$ cat src/rtl/fifo_uart_tx.sv
// -----------------------------------------------------------------------------
// fifo_uart_tx
//
// Drains bytes from an upstream registered-read byte FIFO and serialises each
// one as an 8N1 UART frame (start bit, 8 data bits LSB first, one stop bit).
// The line idles high.
//
// Parameters
//   CLKS_PER_BIT  clock cycles per UART bit period (2..65535)
//
// Ports
//   clk_i          sole clock, rising edge
//   rst_ni         asynchronous active-low reset
//   en_i           drain enable; low stops new fetches, never aborts a frame
//   empty_i        upstream FIFO empty flag
//   rdata_i[7:0]   upstream FIFO read data, valid the cycle after re_o
//   re_o           FIFO read strobe, one single-cycle pulse per byte
//   tx_o           UART serial output
//   busy_o         high whenever the FSM is not in IDLE
//   byte_done_o    single-cycle pulse in the last cycle of each stop bit
// -----------------------------------------------------------------------------
module fifo_uart_tx #(
    parameter int unsigned CLKS_PER_BIT = 16
) (
    input  logic       clk_i,
    input  logic       rst_ni,
    input  logic       en_i,
    input  logic       empty_i,
    input  logic [7:0] rdata_i,
    output logic       re_o,
    output logic       tx_o,
    output logic       busy_o,
    output logic       byte_done_o
);

    // Counter only ever has to hold CLKS_PER_BIT-1.
    localparam int unsigned CNT_W = (CLKS_PER_BIT > 2) ? $clog2(CLKS_PER_BIT) : 1;
    localparam logic [CNT_W-1:0] LAST_CNT = CNT_W'(CLKS_PER_BIT - 1);

    typedef enum logic [2:0] {
        IDLE  = 3'd0,
        READ  = 3'd1,
        LOAD  = 3'd2,
        START = 3'd3,
        DATA  = 3'd4,
        STOP  = 3'd5
    } state_e;

    state_e           state_q,  state_d;
    logic [7:0]       shift_q,  shift_d;
    logic [2:0]       bitIdx_q, bitIdx_d;
    logic [CNT_W-1:0] bitCnt_q, bitCnt_d;
    logic             armed_q;
    logic             bitEnd;

    assign bitEnd = (bitCnt_q == LAST_CNT);

    // State register.
    always_ff @(posedge clk_i or negedge rst_ni) begin
        if (!rst_ni) begin
            state_q <= IDLE;
        end else begin
            state_q <= state_d;
        end
    end

    // Datapath registers. armed_q holds off the first fetch decision until
    // one full clock edge has passed after reset release, so the upstream
    // FIFO never sees a read on the first edge out of reset.
    always_ff @(posedge clk_i or negedge rst_ni) begin
        if (!rst_ni) begin
            shift_q  <= 8'h00;
            bitIdx_q <= 3'd0;
            bitCnt_q <= '0;
            armed_q  <= 1'b0;
        end else begin
            shift_q  <= shift_d;
            bitIdx_q <= bitIdx_d;
            bitCnt_q <= bitCnt_d;
            armed_q  <= 1'b1;
        end
    end

    // Next-state and output decode. The bit counter defaults to zero so it
    // restarts on every state entry and at every bit boundary; it only
    // advances while a bit period is still running, so it can never wrap.
    // All outputs are decoded from registered state only.
    always_comb begin
        state_d     = state_q;
        shift_d     = shift_q;
        bitIdx_d    = bitIdx_q;
        bitCnt_d    = '0;
        re_o        = 1'b0;
        tx_o        = 1'b1;
        busy_o      = 1'b1;
        byte_done_o = 1'b0;

        unique case (state_q)
            IDLE: begin
                busy_o = 1'b0;
                if (armed_q && en_i && !empty_i) begin
                    state_d = READ;
                end
            end

            READ: begin
                re_o    = 1'b1;
                state_d = LOAD;
            end

            LOAD: begin
                shift_d  = rdata_i;
                bitIdx_d = 3'd0;
                state_d  = START;
            end

            START: begin
                tx_o = 1'b0;
                if (bitEnd) begin
                    state_d = DATA;
                end else begin
                    bitCnt_d = bitCnt_q + CNT_W'(1);
                end
            end

            DATA: begin
                tx_o = shift_q[0];
                if (bitEnd) begin
                    shift_d  = {1'b0, shift_q[7:1]};
                    bitIdx_d = bitIdx_q + 3'd1;
                    if (bitIdx_q == 3'd7) begin
                        state_d = STOP;
                    end
                end else begin
                    bitCnt_d = bitCnt_q + CNT_W'(1);
                end
            end

            STOP: begin
                if (bitEnd) begin
                    byte_done_o = 1'b1;
                    state_d     = IDLE;
                end else begin
                    bitCnt_d = bitCnt_q + CNT_W'(1);
                end
            end

            default: begin
                state_d = IDLE;
            end
        endcase
    end

endmodule
$ cat config.mk
export PLATFORM = ihp-sg13g2
export DESIGN_NAME = fifo_uart_tx
export DESIGN_NICKNAME = d
export VERILOG_FILES = /design/src/rtl/fifo_uart_tx.sv
export SDC_FILE = /design/constraint.sdc
export NUM_CORES = 1
export LEC_CHECK = 0
export BUFFER_PORTS_ARGS = -buffer_cell sg13g2_buf_2
export CORE_MARGIN = 17
export CORE_UTILIZATION = 40
export DETAILED_ROUTE_END_ITERATION = 8
export PLACE_DENSITY = 0.62
export SKIP_LAST_GASP = 1
export SYNTH_ARGS = -nofsm -noshare
export SYNTH_HDL_FRONTEND = slang
export SYNTH_SLANG_ARGS = --single-unit
export TNS_END_PERCENT = 100
$ cat constraint.sdc
create_clock -name clk_i -period 1.02 [get_ports clk_i]
set_clock_uncertainty 0.15 [all_clocks]
set_input_delay 0.153 -clock clk_i [delete_from_list [all_inputs] [get_ports clk_i]]
set_output_delay 0.153 -clock clk_i [all_outputs]
set_load 0.05 [all_outputs]
==> impl_metrics.env, run 1 <==
export IMPL_p_per_area_mw_per_mm2=1120
export IMPL_crit_fanout=3
export IMPL_nets=169
export IMPL_drv_slew=0
export IMPL_cp_data_required_time_ns=0.91
export IMPL_grt_pass1_vias=915
export IMPL_synth_comb_area_leader="simple AND/OR/NAND/NOR gates"
export IMPL_end_kind="flip-flop"
export IMPL_drv_fanout=0
export IMPL_ys_ff_latch=19
export IMPL_hp_class="input pin to flip-flop"
export IMPL_cts_sinks=19
export IMPL_status="finished, violations left"
export IMPL_synth_fp_nets=115
export IMPL_fp_row_count=17
export IMPL_tightest_slew_ns=0.197
export IMPL_fp_dieW_um=101
export IMPL_yosysSeqAreaShare_pct=52.3
export IMPL_num_fill_cells=239
export IMPL_instances_no_fill=156
export IMPL_synth_top_cell_area_share_pct=52.3
export IMPL_timing_fmax_mhz=854
export IMPL_tapCellCount=0
export IMPL_ir_drop_v=0.00770
export IMPL_synth_simple_gate_area_share_pct=25.1
export IMPL_area_growth_pct=34.9
export IMPL_syn_area_per_cell_um2=17.3
export IMPL_cp_start_kind="flip-flop"
export IMPL_rsz0062_at_grt="true"
export IMPL_violations="setup timing"
export IMPL_drive_above_1_share_pct=34.6
export IMPL_gp_congestion=0.453
export IMPL_grt_max_degree=9
export IMPL_die_h_um=101
export IMPL_grt_antenna_before_repair=0
export IMPL_dieArea_mm2=0.0101
export IMPL_drtIter0Drc=35
export IMPL_finalSetupViolCount=16
export IMPL_wl_per_cell_um=22.3
export IMPL_synth_area_mm2=0.00178
export IMPL_pre_cts_slack_ns=-0.138
export IMPL_cts_max_level=2
export IMPL_final_cell_mix="buf_2, buf_1, dfrbpq_1"
export IMPL_netlist_instances=103
export IMPL_fin_ws_ns=-0.151
export IMPL_hpwl_um=2440
export IMPL_cts_root_buf="buf_2"
export IMPL_start_util_pct=41.8
export IMPL_wirelength_um=3480
export IMPL_holdCritStartpoint="rdata_i[1]"
export IMPL_ant_nets=0
export IMPL_finalCritPeriodShare_pct=115
export IMPL_yosys_warnings=1
export IMPL_arrival_ns=1.06
export IMPL_path_clk_slew_ns=0.06
export IMPL_cts_tree="built"
export IMPL_diodes=0
export IMPL_yosys_area_share_xor_xnor_pct=2.45
export IMPL_synth_distinct_cells=28
export IMPL_synth_mux_area_share_pct=1.02
export IMPL_vias=910
export IMPL_drc=0
export IMPL_post_synth_top_area_cell="dfrbpq_1"
export IMPL_fin_util_pct=56.4
export IMPL_post_drt_via_cell_ratio=5.83
export IMPL_portBuffers=15
export IMPL_clk_latency_ns=0.19
export IMPL_finalHoldViolCount=0
export IMPL_relSlewSlack_pct=92.1
export IMPL_maxCapViolCount=0
export IMPL_placedCellCount=137
export IMPL_synth_compound_area_share_pct=11.0
export IMPL_grt_first_pass_wirelength_um=5540
export IMPL_final_common_cell="buf_2"
export IMPL_design_core_area_mm2=0.00426
export IMPL_critical_path_class="flip-flop to flip-flop"
export IMPL_power_mw=2.68
export IMPL_drtPass1Iterations=4
export IMPL_leakage_nw=132
export IMPL_cts_made_buffers=5
export IMPL_startpoint="bitCnt_q[0]"
export IMPL_grtUsageTotal_pct=5.33
export IMPL_yosys_top_cells_area="dfrbpq_1, a221oi_1, nor3_1, inv_1, buf_8"
export IMPL_clock_path_buffers=2
export IMPL_finalCriticalPeriod_ns=1.17
export IMPL_r2r_start="bitCnt_q[0]"
export IMPL_gr_total_overflow=0
export IMPL_ioPinCount=16
[power by group]
| part | internal (mW) | switching, mW |
|---|---|---|
| Combinational | 0.488 | 0.481 |
| Sequential | 1.37 | 0.0821 |
| Clock | 0.100 | 0.154 |
[path summary, 6_finish.rpt]
path	end	slack, ns	cells after the start
setup / recovery	shift_q[0]	-0.15	6
hold / removal	shift_q[1]	0.02	3
setup reg to reg	shift_q[0]	-0.15	6
hold reg to reg	shift_q[2]	0.17	2
max in group asynchronous	shift_q[2]	0.15	3
min in group asynchronous	bitCnt_q[2]	0.37	2
[flip-flops by register name (all words and copies together) (netlist names)]
| signal | cells |
|---|---|
| shift_q | 8 |
| bitCnt_q | 4 |
| bitIdx_q | 3 |
| state_q | 3 |
| armed_q | 1 |
[worst max-delay path, stage by stage (launching register included)]
cell	delay (ns)
dfrbpq_2	0.20
nand3_1	0.13
nor4_2	0.21
buf_1	0.13
buf_2	0.09
nor3_2	0.03
a221oi_1	0.09
[per-stage QoR]
stage                     hold slack [ns]  instance area, um^2  TNS, ns
after floorplan                     0.100                 1790   -0.219
after global placement              0.144                 2030   -0.290
after detailed placement            0.151                 2030   -0.921
after CTS                         0.00121                 2360    -1.28
after global routing              0.00401                 2400    -2.76
final                              0.0237                 2400    -1.67
[layer usage]
| metal | GRT usage (%) | wire (um) | up-vias | share of wire, % |
|---|---|---|---|---|
| Metal5 | 0 | 0 | - | 0 |
| Metal4 | 0 | 158 | 0 | 4.5 |
| Metal2 | 14.9 | 2010 | 397 | 58 |
| Metal3 | 7.39 | 1310 | 36 | 38 |
| Metal1 | - | - | 477 | - |
[final cells by class]
class	instances	area [um^2]	share of cell area, %
flip-flops and latches	19	942	39.3
clock inverters	1	5.44	0.227
clock buffers	5	45.4	1.89
tie cells	1	7.26	0.303
repair buffers	52	590	24.6
multi-input cells	67	749	31.2
inverters	11	59.9	2.50
[Yosys cell counts (all sizes together)]
library cell  instances
a21o                  1
a21oi                 5
a221oi                7
and2                  4
and4                  1
buf                   5
dfrbpq               19
inv                  11
mux2                  1
nand2                 6
nand2b                4
nand3                 4
nand4                 2
nor2                  7
nor2b                 3
nor3                 10
nor4                  2
o21ai                 4
or3                   1
or4                   2
tiehi                 1
xnor2                 2
xor2                  1
[cells by family (layout without fill, tap and decap cells)]
kind of cell / Yosys count / count (layout)
flops: 19 / 19
mux: 1 / 1
buf+inv: 16 / 69
other cells: 1 / 1
simple gates: 46 / 46
compound gates: 17 / 17
xor+xnor: 3 / 3
[what timing repair did]
action                                  in CTS  in global routing
gates cloned                                 0                  0
hold buffers                                 2                  1
hold endpoints to repair                     2                  3
setup buffers                               11                  2
endpoints found under the setup margin      16                 21
pin swaps                                   11                  8
resized for setup                           29                 10
Power figures use the tool's default switching activity.
==> run 2: changes to the inputs <==
--- a/config.mk
+++ b/config.mk
@@ -9,7 +9,7 @@
 export CORE_MARGIN = 17
 export CORE_UTILIZATION = 40
 export DETAILED_ROUTE_END_ITERATION = 8
-export PLACE_DENSITY = 0.62
+export PLACE_DENSITY = 0.59
 export SKIP_LAST_GASP = 1
 export SYNTH_ARGS = -nofsm -noshare
 export SYNTH_HDL_FRONTEND = slang
==> constraint.sdc (replaced) <==
create_clock -name clk_i -period 1.35 [get_ports clk_i]
set_clock_uncertainty 0.15 [all_clocks]
set_input_delay 0.2025 -clock clk_i [delete_from_list [all_inputs] [get_ports clk_i]]
set_output_delay 0.2025 -clock clk_i [all_outputs]
set_load 0.05 [all_outputs]
==> impl_metrics.env, run 2 (synthesis results as in run 1) <==
export IMPL_cts_made_buffers=5
export IMPL_clock_path_buffers=2
export IMPL_grt_metal2_usage_pct=11.9
export IMPL_grt_max_degree=9
export IMPL_largest_reg_flops=8
export IMPL_fp_row_count=17
export IMPL_switching_power_mw=0.465
export IMPL_regMostFlops="shift_q"
export IMPL_fp_dieW_um=101
export IMPL_ir_drop_v=0.00476
export IMPL_tightest_slew_ns=0.227
export IMPL_wl_per_cell_um=22.5
export IMPL_grt_first_pass_wirelength_um=4820
export IMPL_leakage_nw=150
export IMPL_stdcell_area_mm2=0.00197
export IMPL_cp_data_required_time_ns=1.00
export IMPL_portBuffers=15
export IMPL_status="complete, no violations"
export IMPL_drc=0
export IMPL_clk_latency_ns=0.19
export IMPL_worstReg2RegEnd="shift_q[5]"
export IMPL_cts_setup_buffers=0
export IMPL_dieArea_mm2=0.0101
export IMPL_clockPowerShare_pct=10.9
export IMPL_internal_power_mw=1.31
export IMPL_whs_ns=0.0458
export IMPL_tapCellCount=0
export IMPL_diodes=0
export IMPL_placedCellCount=121
export IMPL_drv_fanout=0
export IMPL_arrival_ns=0.97
export IMPL_maxCapViolCount=0
export IMPL_final_common_cell="buf_2"
export IMPL_metal3_usage_pct=7.06
export IMPL_cts_sinks=19
export IMPL_crit_fanout=4
export IMPL_cp_start_kind="flip-flop"
export IMPL_power_frac_comb_pct=26.8
export IMPL_instances_no_fill=127
export IMPL_vias=783
export IMPL_post_drt_via_cell_ratio=6.17
export IMPL_final_cell_mix="buf_2, dfrbpq_1, inv_1"
export IMPL_swShare_pct=26.3
export IMPL_postPlaceCellArea_mm2=0.00190
export IMPL_die_h_um=101
export IMPL_seq_power_share_pct=62.3
export IMPL_power_mw=1.77
export IMPL_drive_above_1_share_pct=25.2
export IMPL_r2r_start="state_q[2]"
export IMPL_area_growth_pct=10.7
export IMPL_finalCriticalPeriod_ns=1.32
export IMPL_hp_class="input pin to flip-flop"
export IMPL_r2r_cells=4
export IMPL_holdBufCountCts=0
export IMPL_timing_fmax_mhz=759
export IMPL_hpwl_um=2250
export IMPL_ant_nets=0
export IMPL_cts_root_buf="buf_2"
export IMPL_num_fill_cells=262
export IMPL_finalSetupViolCount=0
export IMPL_drtPass1Iterations=4
export IMPL_start_util_pct=41.8
export IMPL_rrSetupSlack_ns=0.10
export IMPL_wl_metal4_um=41
export IMPL_wl_metal3_um=1290
export IMPL_grt_pass1_vias=829
export IMPL_gp_congestion=0.475
export IMPL_busiest_layer="Metal2"
export IMPL_cts_max_level=2
export IMPL_nets=140
export IMPL_finalHoldViolCount=0
export IMPL_p_per_area_mw_per_mm2=900
export IMPL_gr_total_overflow=0
export IMPL_crit_end="byte_done_o"
export IMPL_critical_path_class="flip-flop to primary output"
export IMPL_ioPinCount=16
export IMPL_cts_tree="built"
export IMPL_wirelength_um=2860
export IMPL_design_core_area_mm2=0.00426
export IMPL_rsz0062_at_grt="true"
export IMPL_gr_usage_metal4_pct=0
export IMPL_relSlewSlack_pct=91.0
export IMPL_grtUsageTotal_pct=4.59
export IMPL_wl_metal2_um=1520
export IMPL_grt_antenna_before_repair=0
export IMPL_path_clk_slew_ns=0.05
export IMPL_top_regs="shift_q (8), bitCnt_q (4)"
export IMPL_drtIter0Drc=40
export IMPL_startpoint="bitCnt_q[1]"
export IMPL_finalCritPeriodShare_pct=97.6
export IMPL_end_kind="primary output"
export IMPL_drv_slew=0
run 2: worst min path at each step:
stage	endpoint	startpoint	depth (start not counted)
CTS	shift_q[7]	rdata_i[7]	2
floorplan	bitCnt_q[0]	bitCnt_q[0]	1
finish	shift_q[7]	rdata_i[7]	2
global placement	bitCnt_q[0]	bitCnt_q[0]	1
detailed placement	shift_q[3]	shift_q[4]	2
global route	shift_q[7]	rdata_i[7]	2
run 2: layout make-up:
type / count / area, um^2 / share of cell area, %
clock inverters: 1 / 5.44 / 0.276
multi-input cells: 67 / 711 / 36.1
tie cells: 1 / 7.26 / 0.369
flip-flops and latches: 19 / 940 / 47.7
clock buffers: 5 / 45.4 / 2.30
inverters: 11 / 59.9 / 3.04
repair buffers: 23 / 200 / 10.1
run 2: metal layers:
layer	vias up	part of all wire, %
Metal2	348	53
Metal4	0	1.4
Metal5	-	0
Metal1	419	-
Metal3	16	45
run 2: power by group through the flow:
stage                     sequential (mW)  combinational, mW  clock (mW)
after floorplan                      1.08              0.387           0
after global placement               1.10              0.471           0
after detailed placement             1.11              0.470           0
after CTS                            1.10              0.476       0.201
after global routing                 1.12              0.539       0.228
final                                1.10              0.475       0.194
run 2: through the flow:
| stage | setup TNS (ns) | setup slack, ns | util [%] |
|---|---|---|---|
| after floorplan | 0 | 0.221 | - |
| after global placement | 0 | 0.144 | 44.5 |
| after detailed placement | 0 | 0.109 | 44.5 |
| after CTS | 0 | 0.00646 | 46.0 |
| after global routing | -0.0940 | -0.0587 | 46.2 |
| final | 0 | 0.0323 | 46.2 |
run 2: worst max-delay path, stage by stage (launching register included):
cell      delay, ns
dfrbpq_2       0.21
and4_2         0.21
and2_2         0.13
and2_1         0.09
buf_4          0.12
run 2: repair_timing:
action	in CTS	in global routing
endpoints found under the setup margin	1	6
hold endpoints to repair	0	0
resized for setup	4	5
cloned	0	0
pin swaps	0	1
